--- config.mk ---
export PLATFORM = asap7
export DESIGN_NAME = fetch_pc_unit
export DESIGN_NICKNAME = d
export VERILOG_FILES = /design/src/rtl/cpu_pkg.sv /design/src/rtl/fetch_pc_unit.sv
export SDC_FILE = /design/constraint.sdc
export NUM_CORES = 1
export LEC_CHECK = 0
export BUFFER_PORTS_ARGS = -buffer_cell BUFx4_ASAP7_75t_R
export CAP_MARGIN = 20
export CORE_ASPECT_RATIO = 1.75
export CORE_UTILIZATION = 40
export CORNER = BC
export CTS_BUF_LIST = BUFx4_ASAP7_75t_R
export CTS_CLUSTER_DIAMETER = 20
export CTS_CLUSTER_SIZE = 12
export DETAILED_ROUTE_END_ITERATION = 10
export HOLD_SLACK_MARGIN = 6.0
export PLACE_DENSITY_LB_ADDON = 0.08
export SLEW_MARGIN = 20
export SYNTH_ARGS = -nofsm -noshare
export SYNTH_HDL_FRONTEND = slang
export SYNTH_SLANG_ARGS = --single-unit
export TNS_END_PERCENT = 5
--- constraint.sdc ---
# times in ps, capacitances in fF
create_clock -name clk -period 340 [get_ports clk]
set_input_delay 68 -clock clk [delete_from_list [all_inputs] [get_ports clk]]
set_output_delay 68 -clock clk [all_outputs]
set_load 1 [all_outputs]
--- src/rtl/cpu_pkg.sv ---
// Shared CPU definitions: datapath widths, reset vector and fetch FSM states.
package cpu_pkg;

  localparam int unsigned ADDR_W = 19;
  localparam int unsigned DATA_W = 19;
  localparam logic [ADDR_W-1:0] RESET_PC = '0;

  typedef enum logic [1:0] {
    FETCH,
    WAIT,
    HOLD
  } fetch_state_t;

endpackage

--- src/rtl/fetch_pc_unit.sv ---
// Program counter and single-outstanding instruction fetch stage.
// Issues one fetch per instruction, holds the result for decode until accepted,
// and honours taken-branch redirects with priority, discarding stale responses.
module fetch_pc_unit
  import cpu_pkg::fetch_state_t;
  import cpu_pkg::FETCH;
  import cpu_pkg::WAIT;
  import cpu_pkg::HOLD;
#(
  parameter int unsigned ADDR_W = cpu_pkg::ADDR_W,
  parameter int unsigned DATA_W = cpu_pkg::DATA_W,
  parameter logic [ADDR_W-1:0] RESET_PC = cpu_pkg::RESET_PC
) (
  input  logic              clk,
  input  logic              rst_n,
  input  logic              redirect_valid,
  input  logic [ADDR_W-1:0] redirect_pc,
  output logic              imem_req,
  output logic [ADDR_W-1:0] imem_addr,
  input  logic              imem_rvalid,
  input  logic [DATA_W-1:0] imem_rdata,
  output logic              instr_valid,
  input  logic              instr_ready,
  output logic [DATA_W-1:0] instr_data,
  output logic [ADDR_W-1:0] instr_pc,
  output logic [ADDR_W-1:0] pc_next
);

  fetch_state_t      state_q, state_d;
  logic [ADDR_W-1:0] pc_q, pc_d;
  logic              drop_q, drop_d;
  logic              imem_req_q, imem_req_d;
  logic [ADDR_W-1:0] imem_addr_q, imem_addr_d;
  logic              instr_valid_q, instr_valid_d;
  logic [DATA_W-1:0] instr_data_q, instr_data_d;
  logic [ADDR_W-1:0] instr_pc_q, instr_pc_d;

  // Next-state logic; a redirect overrides every other event in each state.
  always_comb begin
    state_d       = state_q;
    pc_d          = pc_q;
    drop_d        = drop_q;
    imem_req_d    = 1'b0;
    imem_addr_d   = imem_addr_q;
    instr_valid_d = instr_valid_q;
    instr_data_d  = instr_data_q;
    instr_pc_d    = instr_pc_q;

    unique case (state_q)
      FETCH: begin
        imem_req_d  = 1'b1;
        imem_addr_d = pc_q;
        state_d     = WAIT;
        if (redirect_valid) begin
          // The request going out now targets the old pc; discard its response.
          pc_d   = redirect_pc;
          drop_d = 1'b1;
        end
      end
      WAIT: begin
        if (redirect_valid) begin
          pc_d = redirect_pc;
          if (imem_rvalid) begin
            drop_d  = 1'b0;
            state_d = FETCH;
          end else begin
            drop_d = 1'b1;
          end
        end else if (imem_rvalid) begin
          if (drop_q) begin
            drop_d  = 1'b0;
            state_d = FETCH;
          end else begin
            instr_data_d  = imem_rdata;
            instr_pc_d    = pc_q;
            instr_valid_d = 1'b1;
            state_d       = HOLD;
          end
        end
      end
      HOLD: begin
        // A coincident handshake still counts as accepted; the target wins for pc.
        if (redirect_valid) begin
          instr_valid_d = 1'b0;
          pc_d          = redirect_pc;
          state_d       = FETCH;
        end else if (instr_ready) begin
          instr_valid_d = 1'b0;
          pc_d          = pc_q + ADDR_W'(1);
          state_d       = FETCH;
        end
      end
      default: state_d = FETCH;
    endcase
  end

  // State, pc and registered outputs; asynchronous reset to the reset vector.
  always_ff @(posedge clk or negedge rst_n) begin
    if (!rst_n) begin
      state_q       <= FETCH;
      pc_q          <= RESET_PC;
      drop_q        <= 1'b0;
      imem_req_q    <= 1'b0;
      imem_addr_q   <= RESET_PC;
      instr_valid_q <= 1'b0;
      instr_data_q  <= '0;
      instr_pc_q    <= '0;
    end else begin
      state_q       <= state_d;
      pc_q          <= pc_d;
      drop_q        <= drop_d;
      imem_req_q    <= imem_req_d;
      imem_addr_q   <= imem_addr_d;
      instr_valid_q <= instr_valid_d;
      instr_data_q  <= instr_data_d;
      instr_pc_q    <= instr_pc_d;
    end
  end

  assign imem_req    = imem_req_q;
  assign imem_addr   = imem_addr_q;
  assign instr_valid = instr_valid_q;
  assign instr_data  = instr_data_q;
  assign instr_pc    = instr_pc_q;
  assign pc_next     = instr_pc_q + ADDR_W'(1);

endmodule

### Yosys cells after proc, flatten, opt, wreduce, memory -nomap -nowiden

Index checks and enable logic that the tools add are counted.

| word-level totals | value |
|---|---|
| bits in registers | 81 |
| input port bits | 43 |
| word-level logic and storage cells | 54 |

| operators by class | value |
|---|---|
| $add $sub $neg | 2 |
| eq/ne operators | 9 |
| mux-type cells | 23 |
| bitwise gates (word level) | 2 |
| reduce and logical (&&, ||, !) cells | 10 |

Operators by type and width:

| operator | number |
|---|---|
| 19-bit two-way mux | 3 |
| 19-bit by 1-bit adder with 19-bit output, second input constant | 2 |
| 19-bit one-hot mux with 2 select lines | 1 |
| 2-bit two-way mux | 6 |
| 1-bit two-way mux | 10 |
| 2-bit inequality test, second input constant | 4 |
| 3-bit inequality test, second input constant | 2 |
| 2-bit one-hot mux with 3 select lines | 1 |
| 3-bit AND reduction | 2 |
| 2-bit nonzero test | 3 |
| 5-bit AND reduction | 1 |
| 1-bit one-hot mux with 2 select lines | 2 |
| 4-bit AND reduction | 1 |
| 2-bit by 1-bit equality test with 1-bit output, second input constant | 1 |
| 2-bit equality test, second input constant | 1 |
| 2-bit zero test | 1 |
| 2-bit by 1-bit inequality test with 1-bit output, second input constant | 1 |
| 1-bit NOT | 2 |
| 2-bit AND reduction | 1 |
| 2-bit OR reduction | 1 |

### Longest topological paths before layout

Gate-level depths: netlist of run 1.

| logic depth | value |
|---|---|
| depth in word-level cells | 4 |
| depth in mapped cells | 7 |
| gate-level depth less buffers | 5 |

### Worst setup path before layout of run 1

OpenSTA, ideal clock, no wires.

| timing | value |
|---|---|
| kind | register to output |
| from | reg instr_pc_q[0] (netlist: instr_pc[0]) |
| to | out pc_next[18] |
| arrival time | 227.3 ps |
| data required time | 272.0 ps |
| path slack | 44.7 ps |
| cell stages (with the launch flop) | 7 |
| path buffers | 1 |
| path through | DFFASRHQNx1 > OR5x2 > OR5x1 > BUFx3 > OR4x2 > OR4x1 > XNOR2x1 |

| on the way | value |
|---|---|
| cells in the longest elaborated chain, start to end | 1 |

RTL lines:

| element | line | RTL |
|---|---|---|
| from (decl) | fetch_pc_unit.sv:36 | `logic [ADDR_W-1:0] instr_pc_q, instr_pc_d;` |
| from (signal assigned) | fetch_pc_unit.sv:116 | `instr_pc_q <= instr_pc_d;` |
| 19-bit by 1-bit adder with 19-bit output | fetch_pc_unit.sv:125 | `assign pc_next = instr_pc_q + ADDR_W'(1);` |
| to (decl) | fetch_pc_unit.sv:26 | `output logic [ADDR_W-1:0] pc_next` |

Every way passes these cells.

### Worst setup path in the final report of run 1

| timing | value |
|---|---|
| from | reg instr_pc_q[0] (netlist: instr_pc[0]) |
| to | out pc_next[11] |

Same word-level chain as after synthesis.

==> impl_results.md, run 1 <==
- Cell internal pwr: 1.086 mW
- Hold Buf Count CTS: 0
- Post-synthesis sequential area ratio: roughly half
- Layout area overhead: 32.54%
- Largest net degree at the start of global routing: 82
- Multi-input gate area: 26.00 µm²
- WP data required: 272 ps
- Die span in y: 18.50 µm
- Worst-Margin Slew: between 200 and 250 ps
- Yosys reg bits: 81
- Worst r2r dst: instr_data[0]
- Inserted Diodes: 0
- Final period utilization: between 90% and 100%
- RSZ-0062 raised after global routing: yes
- Count of unique library cells instantiated by Yosys: 31
- Crit-path max FO: 3
- Status: complete, no violations
- Power per cell area: approximately 20000 nW/µm²
- Drt pass-1 iters: 3
- Pins Over Slew Limit: 0
- DIE AREA: approximately 210 µm²
- Initial Util: 40.89%
- Routed wire length per instance: 1.795 µm
- Final net count: 687
- Setup TNS Final: 0 ps
- Port buffer count: 120
- Most frequent cells in the layout: 126 x BUFx4, 82 x INVx1, 81 x DFFASRHQNx1, 81 x TIEHIx1, 44 x OA21x2
- TritonCTS buffer count: 9
- Post-synthesis adder-cell area fraction: 0%
- Final setup vio count: 0
- Vias in the first global route: about 4400
- Detail Route M4 WL: 75 µm
- Total global routing track utilization: between 8 and 9%
- Reg power frac: 37.1%
- Compound-Gate Fraction of Synth Area: 21.08%
- Post-synthesis cell count: 445
- Clock Sinks: just over 80
- Flop2flop setup slack: 88 ps
- Worst setup skew after layout: 3.463 ps
- Filler cells: 848
- Cell family with most CP delay: simple AND/OR/NAND/NOR gates
- H-tree Lvls: 3
- CP Buf/Inv Count: 3
- Post-route ant nets: 0
- Area leader, netlist: DFFASRHQNx1
- Maximum vdd drop: 0.006254 V
- LEAKAGE: 42.51 nW
- CTS tree: done
- Gr ovfl total: 0
- Worst setup path class: reg -> out
- Clk pin slew, worst setup/hold paths: 22 ps
- Synth Warn #: 1
- Area of the core: 152.2 µm²
- Worst path arrival time: 272 ps
- Startpoint types: flop
- Switching part of the total: about a third
- Worst Hold Class: in -> async
- Top cells by area, synth: DFFASRHQNx1 49%, OA21x2 7.2%, INVx1 5.8%
- Critical Path End Type: output pin
- CP startpoint: instr_pc[0]
- Leading cell type in the layout, fill and taps excluded: BUFx4
- Biggest cell delay along the critical path: 46 ps
- Simple-gate share of the synthesized area: between 10% and 20%
- Top cell by count, worst path: BUFx3
- XOR/XNOR Fraction of Synth Area: 3.397%
- M2 WL: around 540 µm
- Ports: ~120
- Pre-CTS setup slack: between 20 and 30 ps
- Placer Congestion: 0.5186
- Highest Clock Rate: between 2000 and 3000 MHz
- Cell Rows: 60
- WL final: 1380 µm
- Reg2Reg Depth: 5
- Skew-Pair Late Insertion Delay: 48 ps
- Logic pwr share: 49.3%
- Initial DRC Count: 96
- Post-Syn Area: 62.24 µm²
- Crit path depth: 7
- Root buf cell: BUFx4
- DR WL M3: 710 µm
- Vias/cell: 5.936
- First-pass GRT wire length: approximately 2200 µm
- Layout cell share with drive strength beyond 1: 40.22%
- Fin crit period: 339.7 ps
- DIE WIDTH: about 11 µm
- Crit path cell chain: OR5x2 > OR5x1 > BUFx3 > OR3x4 > BUFx3 > XNOR2x2 > BUFx4
- Yosys top cell area share: 49.33%
- R2R Path Start: state_q[1]
- Fin. Hold Viols: 0
- Max-slew headroom: 37.24%
- HPWL after DPL: around 1000 µm
- # DRC: 0
- Final setup margin: 0.3150 ps
- CP Capture Point: pc_next[11]
- Clock group share of total power: a little over an eighth
- Max_cap viols: 0
- Vias: about 4600
- Sequential Area: between 30 and 40 µm²
- Max clock buf depth: 2
- Sw Pwr: 519.7 µW
- Slowest-stage cell, CP: DFFASRHQNx1
- Largest family of logic cells by synthesized area: compound AO/OA/AOI/OAI gates
- Syn_area_per_cell: approximately 0.14 µm²
==> registers in the layout, summed over array words and instances, names as in the netlist <==
| signal | cells |
|---|---|
| instr_pc | 19 |
| instr_valid | 1 |
| instr_data | 19 |
| pc_q | 19 |
| imem_addr | 19 |
| drop_q | 1 |
| imem_req | 1 |
| state_q | 2 |
==> per-layer routing <==
layer  global-route usage (%)  vias to the layer above  share of wire, %
M3                      17.31                      207                51
M5                      2.602                        0               4.1
M1                          -                     1755                 -
M2                      17.54                     2531                39
M4                      2.258                       72               5.4
M7                          0                        -                 0
M6                          0                        0                 0
==> per-stage QoR <==
step	power (mW)	cell area, µm²	std cells	hold slack [ps]	utilization (%)
6_report	1.606	82.49	769	33.57	54.20
3_5_place_dp	1.386	80.16	745	39.51	52.66
3_3_place_gp	1.381	80.16	745	39.41	52.66
5_1_grt	1.665	82.49	769	30.63	54.20
4_1_cts	1.618	82.48	769	33.68	54.19
2_1_floorplan	1.030	65.74	525	38.04	-
==> how the worst min path moves through the flow <==
stage | start | to | slack (ps) | cells after the start
floorplan | instr_valid | instr_valid | 38 | 1
global placement | imem_addr[7] | imem_addr[7] | 39 | 1
detailed placement | imem_addr[2] | imem_addr[2] | 40 | 1
CTS | imem_rdata[1] | instr_data[1] | 34 | 2
global route | imem_rdata[5] | instr_data[5] | 31 | 2
finish | rst_n | instr_data[13] | 34 | 1
==> synthesized netlist by cell type <==
cell,instances
AO32x1,4
OAI21x1,8
NOR2x1,7
BUFx2,25
AO21x1,38
OA211x2,5
OR3x1,13
NAND2x1,23
OA21x2,44
OR5x1,4
AND2x2,26
AO22x1,10
AND3x1,12
AOI22x1,3
OR5x2,1
OR2x2,18
XOR2x2,1
OR3x2,1
NOR3x1,1
OR4x1,6
AOI21x1,11
TIEHIx1,1
XNOR2x2,10
OAI22x1,2
BUFx3,1
INVx1,82
OR4x2,1
OR2x4,1
XNOR2x1,2
OR3x4,3
DFFASRHQNx1,81
==> power by group through the flow <==
stage                     Combinational [mW]  Clock (mW)  Sequential [mW]
after floorplan                        0.437           0            0.592
after global placement                 0.774           0            0.606
after detailed placement               0.777           0            0.610
after CTS                              0.800       0.222            0.596
after global routing                   0.830       0.232            0.604
final                                  0.791       0.218            0.596
==> timing repair <==
item                       CTS  global route
resized for setup            3             1
setup buffers                8             0
pin swaps                    6             1
setup endpoints to repair    7             6
==> cell type report <==
type                            instances  area share (%)
Clock buffer                            9           1.113
Tie cell                               81           4.295
Tap cell                              120           4.242
Multi-Input combinational cell        255           31.51
Inverter                               82           4.348
Sequential cell                        81           37.22
Clock inverter                          7          0.7777
Timing Repair Buffer                  134           16.49
==> kinds of logic (layout without fill, tap and decap cells) <==
logic type / after synthesis / count (layout)
buffers and inverters: 108 / 232
flip-flops: 81 / 81
AND/OR/NAND/NOR: 117 / 117
other: 1 / 81
AO/OA/AOI/OAI: 125 / 125
XOR/XNOR: 13 / 13
Note: power is estimated with default switching activity, not from simulation.
==> run 2, diff against run 1 <==
==> constraint.sdc (replaced) <==
# times in ps, capacitances in fF
create_clock -name clk -period 340 [get_ports clk]
set_input_delay 68 -clock clk [delete_from_list [all_inputs] [get_ports clk]]
set_output_delay 68 -clock clk [all_outputs]
set_load 2 [all_outputs]
==> run 2 against run 1 <==
The run now ends with negative setup slack unresolved. Routed wire length up 1.0%. Maximum frequency fell by 0.38%. Largest power group unchanged. Final cell count unchanged. First-iteration DRC count is 20% lower. Via count is essentially flat. Critical path type unchanged. Clock skew shrank 0.55 ps. Critical endpoint is now pc_next[12].
==> impl_results.md, run 2 (same netlist as run 1, synthesis figures left out) <==
- Status: finished with violations
- Violated checks: negative setup slack
- Layout area overhead: 32.37%
- # DRC: 0 (unchanged)
- TritonCTS buffer count: 9 (unchanged)
- WP data required: 272 ps (about the same)
- Worst r2r dst: instr_data[5]
- Leading cell type in the layout, fill and taps excluded: BUFx4
- Gr ovfl total: 0 (unchanged)
- Flop2flop setup slack: 90 ps (+3 ps)
- Drt pass-1 iters: 2 (-1)
- Hold Buf Count CTS: 0 (unchanged)
- Final setup vio count: 1 (+1)
- Fin crit period: 341.0 ps (+1.300 ps)
- Setup TNS Final: -0.9850 ps (-0.9850 ps)
- M2 WL: 515 µm (-4.1%)
- Die span in y: 18.50 µm (unchanged)
- Inserted Diodes: 0 (unchanged)
- Sequential Area: 30.71 µm² (unchanged)
- Worst-Margin Slew: 207.5 ps (+6.647 ps)
- Pins Over Slew Limit: 0 (unchanged)
- Reg2Reg Depth: 5 (unchanged)
- Startpoint types: flop
- Vias/cell: 5.932 (about the same)
- R2R Path Start: state_q[1]
- Final std cells w/o fill: 769 (unchanged)
- Max clock buf depth: 2 (unchanged)
- Ports: 121 (unchanged)
- Power per cell area: 20050 nW/µm² (+3.0%)
- Clock Sinks: 81 (unchanged)
- Critical Path End Type: output pin
- Max-slew headroom: 35.16% (-2.1 points)
- First-pass GRT wire length: 2242 µm (+0.31%)
- LEAKAGE: 42.38 nW (-0.30%)
- Final period utilization: 100.3% (+0.38 points)
- Skew-Pair Late Insertion Delay: 48 ps (about the same)
- Worst Hold Class: in -> async
- Top Layer Used: M5
- DIE WIDTH: 11.43 µm (unchanged)
- Detail Route M4 WL: 87 µm (+16%)
- Placer Congestion: 0.5187 (about the same)
- HPWL after DPL: 1051 µm (+0.44%)
- RSZ-0062 raised after global routing: yes
- Worst setup skew after layout: 2.916 ps (-0.5472 ps)
- Initial Util: 40.89% (unchanged)
- Multi-input gate area: 26.00 µm² (unchanged)
- H-tree Lvls: 3 (unchanged)
- Final setup margin: -0.9850 ps (-1.300 ps)
- Routed wire length per instance: 1.813 µm (+1.0%)
- DR WL M3: 732 µm (+3.1%)
- Largest net degree at the start of global routing: 82 (unchanged)
- Vias: 4562 (-0.066%)
- Max_cap viols: 0 (unchanged)
- Total global routing track utilization: 8.160% (+0.025 points)
- Crit-path max FO: 3 (unchanged)
- Worst Hold Margin: 29.40 ps (-4.176 ps)
- DIE AREA: 211.4 µm² (unchanged)
- Worst path arrival time: 273 ps (about the same)
- Port buffer count: 120 (unchanged)
- Root buf cell: BUFx4
- Vias in the first global route: 4374 (-1.2%)
- Fin. Hold Viols: 0 (unchanged)
- Layout cell share with drive strength beyond 1: 40.22% (unchanged)
- Worst setup path class: reg -> out
- Most frequent cells in the layout: 126 x BUFx4, 82 x INVx1, 81 x DFFASRHQNx1, 81 x TIEHIx1, 44 x OA21x2
- CTS tree: done
- WL final: 1394 µm (+1.0%)
- Placed cell count: 745 (unchanged)
- Highest Clock Rate: 2933 MHz (-0.38%)
- Finished Core Util: 54.13% (-0.067 points)
- Clk pin slew, worst setup/hold paths: 19 ps (-3 ps)
- Maximum vdd drop: 0.007006 V (+12%)
- Filler cells: 892 (+5.2%)
- Cell Rows: 60 (unchanged)
- Initial DRC Count: 77 (-20%)
- Post-route ant nets: 0 (unchanged)
- Area of the core: 152.2 µm² (unchanged)
- Final net count: 687 (unchanged)
==> run 2: stage by stage <==
step           total power [mW]  cell area [µm²]  setup WS, ps
2_1_floorplan             1.089            65.74         37.75
3_3_place_gp              1.440            80.16         27.69
3_5_place_dp              1.445            80.16         24.37
4_1_cts                   1.663            82.22        -7.195
5_1_grt                   1.713            82.39        -9.630
6_report                  1.652            82.39       -0.9850
==> run 2: how the worst max path moves through the flow <==
stage	startpoint	slack [ps]	to	cells after the start
2_1_floorplan	instr_pc[0]	38	pc_next[18]	6
3_3_place_gp	instr_pc[1]	28	pc_next[12]	7
3_5_place_dp	instr_pc[1]	24	pc_next[12]	7
4_1_cts	instr_pc[0]	-7	pc_next[12]	7
5_1_grt	instr_pc[3]	-10	pc_next[12]	7
6_report	instr_pc[3]	-1	pc_next[12]	7
==> run 2: routing by layer <==
layer / global-route usage (%) / vias to the layer above
M3: 17.60 / 227
M6: 0 / 0
M7: 0 / -
M5: 2.775 / 0
M4: 2.053 / 70
M1: - / 1756
M2: 17.33 / 2509
==> run 2: worst max-delay path: stages (launching register included) <==
cell	delay, ps
DFFASRHQNx1	44
OR5x2	40
OR5x1	39
BUFx3	18
OR3x4	32
OR2x2	18
XNOR2x2	21
BUFx6f	12
==> run 2: power by group <==
group	internal (mW)	switching (mW)
clock network	0.0782	0.128
registers	0.504	0.0922
logic	0.506	0.344
total	1.09	0.564
==> run 2: repair_timing <==
action                     4_1_cts  5_1_grt
gates cloned                     0        0
setup endpoints to repair        6        6
pin swaps                        8        3
setup buffers                    6        2
gates resized for setup          5        0
==> run 2: area by class of cell <==
type	instances	area share [%]
Timing Repair Buffer	134	16.53
Clock buffer	10	1.239
Tap cell	120	4.247
Multi-Input combinational cell	255	31.55
Inverter	82	4.353
Clock inverter	6	0.5132
Sequential cell	81	37.27
Tie cell	81	4.300
==> run 3, diff against run 2 <==
CELL_PAD_IN_SITES_DETAIL_PLACEMENT = 1   (was default)
CELL_PAD_IN_SITES_GLOBAL_PLACEMENT = 1   (was default)
GPL_TIMING_DRIVEN = 0   (was default)
==> run 3 against run 2 <==
The run still ends with negative setup slack unresolved. Via count is 2.4% higher. Setup slack worse by 0.87 ps. Routed wire length is 11% higher. Combinational power is 2% higher. Utilization is 0.93 points higher. Largest power group unchanged.
==> impl_results.md, run 3 (same netlist as run 1, synthesis figures left out) <==
- R2R Path Start: pc_q[2]
- Fin crit period: 341.9 ps (+0.8650 ps)
- LEAKAGE: 43.55 nW (+2.8%)
- Fin. Hold Viols: 0 (unchanged)
- Highest Clock Rate: 2925 MHz (-0.25%)
- Worst-Margin Slew: 184.1 ps (-23.37 ps)
- RSZ-0062 raised after global routing: yes
- CTS tree: done
- Max-slew headroom: 42.46% (+7.3 points)
- Maximum vdd drop: 0.006728 V (-4.0%)
- DR WL M3: 879 µm (+20%)
- Worst path arrival time: 274 ps (about the same)
- Pins Over Slew Limit: 0 (unchanged)
- Placed cell count: 765 (+2.7%)
- # DRC: 0 (unchanged)
- Biggest cell delay along the critical path: 45 ps (about the same)
- Gr ovfl total: 0 (unchanged)
- Detail Route M4 WL: 102 µm (+17%)
- Final setup vio count: 2 (+1)
- Clk pin slew, worst setup/hold paths: 21 ps (about the same)
- Vias in the first global route: 4915 (+12%)
- Inserted Diodes: 0 (unchanged)
- Area of the core: 152.2 µm² (unchanged)
- Initial Util: 40.89% (unchanged)
- Status: finished with violations
- Hold Path Stages: 2
- Placed Area: 81.49 µm² (+1.7%)
- H-tree Lvls: 3 (unchanged)
- Port buffer count: 120 (unchanged)
- Leading cell type in the layout, fill and taps excluded: BUFx4
- DIE AREA: 211.4 µm² (unchanged)
- Crit-path max FO: 4 (+1)
- Final std cells w/o fill: 790 (+2.7%)
- Clock Sinks: 81 (unchanged)
- Worst setup path class: reg -> out
- Slowest-stage cell, CP: DFFASRHQNx1
- Max clock buf depth: 2 (unchanged)
- Drt pass-1 iters: 3 (+1)
- Cell Rows: 60 (unchanged)
- First-pass GRT wire length: 2485 µm (+11%)
- Reg2Reg Depth: 7 (+2)
- DIE WIDTH: 11.43 µm (unchanged)
- Worst r2r dst: pc_q[15]
- Max_cap viols: 0 (unchanged)
- TritonCTS buffer count: 9 (unchanged)
- Critical Path End Type: output pin
- M2 WL: 499 µm (-3.1%)
- Die span in y: 18.50 µm (unchanged)
- Ports: 121 (unchanged)
- WP data required: 272 ps (about the same)
- Total global routing track utilization: 9.114% (+0.95 points)
- Violated checks: negative setup slack
- HPWL after DPL: 1224 µm (+16%)
- Vias: 4670 (+2.4%)
- Largest net degree at the start of global routing: 82 (unchanged)
- WL final: 1546 µm (+11%)
- Setup TNS Final: -2.277 ps (-1.292 ps)
- Placer Congestion: 0.5355 (+3.2%)
- Root buf cell: BUFx4
- Hold Startpoint: imem_rdata[14]
- Tot Pwr: 1.663 mW (+0.68%)
- Post-route ant nets: 0 (unchanged)
- Final net count: 708 (+3.1%)
- Worst Hold Class: in -> reg
- Final setup margin: -1.850 ps (-0.8650 ps)
- Worst setup skew after layout: 3.308 ps (+0.3919 ps)
- Layout area overhead: 34.65%
- Skew-Pair Late Insertion Delay: 48 ps (about the same)
- Most frequent cells in the layout: 126 x BUFx4, 82 x INVx1, 81 x DFFASRHQNx1, 81 x TIEHIx1, 44 x OA21x2
- Crit path cell chain: OR5x2 > OR5x1 > OR4x2 > OR4x1 > XNOR2x1 > BUFx4f
- Power per cell area: 19850 nW/µm² (-1.0%)
- Startpoint types: flop
- Initial DRC Count: 87 (+13%)
- Vias/cell: 5.911 (-0.35%)
- Hold EP: instr_data[14]
- Final Instance Area: 83.81 µm² (+1.7%)
- Layout cell share with drive strength beyond 1: 42.09% (+1.9 points)
- Routed wire length per instance: 1.957 µm (+8.0%)
- Flop2flop setup slack: 114 ps (+24 ps)
- Final period utilization: 100.5% (+0.25 points)
==> run 3: cell types whose count changed in the layout (fill, tap and decap cells not counted), sizes merged <==
cell,previous run,this run
BUF,144,164
INV,88,89
==> run 3: worst max-delay path by stage <==
| stage | startpoint | cells after the start | slack [ps] | endpoint |
|---|---|---|---|---|
| 3_5_place_dp | instr_pc[0] | 7 | 14 | pc_next[18] |
| 4_1_cts | instr_pc[0] | 7 | -13 | pc_next[18] |
| 5_1_grt | instr_pc[3] | 6 | -11 | pc_next[18] |
| 6_report | instr_pc[3] | 6 | -2 | pc_next[18] |
| 2_1_floorplan | instr_pc[0] | 6 | 38 | pc_next[18] |
| 3_3_place_gp | instr_pc[0] | 7 | 15 | pc_next[18] |
==> run 3: area by class of cell <==
cell class	count	area, µm²
clock buffer	9	0.9185
tie	81	3.543
clock inverter	7	0.5686
timing repair buffer	130	13.17
inverter	82	3.587
sequential	81	30.71
buffer	25	1.823
tap	120	3.499
multi-input combinational	255	26.00
fill	1162	68.41
==> run 3: power by group <==
| group | switching, mW | internal (mW) |
|---|---|---|
| clock | 0.135 | 0.0756 |
| sequential | 0.0853 | 0.504 |
| combinational | 0.356 | 0.508 |
| total | 0.576 | 1.09 |
==> run 3: through the flow <==
step	worst slack, ps	hold slack (ps)	utilization (%)
6_report	-1.850	35.37	55.06
5_1_grt	-10.59	32.77	55.06
4_1_cts	-12.96	34.54	55.06
3_5_place_dp	14.27	39.42	53.53
3_3_place_gp	15.36	39.39	53.53
2_1_floorplan	37.75	38.04	-
==> run 3: repair_timing <==
item,CTS,global route
hold buffers,0,0
gates resized for setup,3,0
endpoints found under the hold margin,0,0
endpoints found under the setup margin,9,7
setup buffers,9,1
gates cloned,0,0
pin swaps,4,4
==> run 3: worst max-delay path: cells and delay by family, from the launching register on <==
kind	cells	cell delay (ps)
AND/OR/NAND/NOR	4	147
flip-flops	1	45
XOR/XNOR	1	18
buffers and inverters	1	14
==> run 3: metal layers <==
metal,track usage (%),vias to the layer above,part of all wire [%]
M2,16.50,2570,32
M4,2.538,73,6.6
M3,22.08,229,57
M1,-,1798,-
M6,0,0,0
M7,0,-,0
M5,2.717,0,4.1
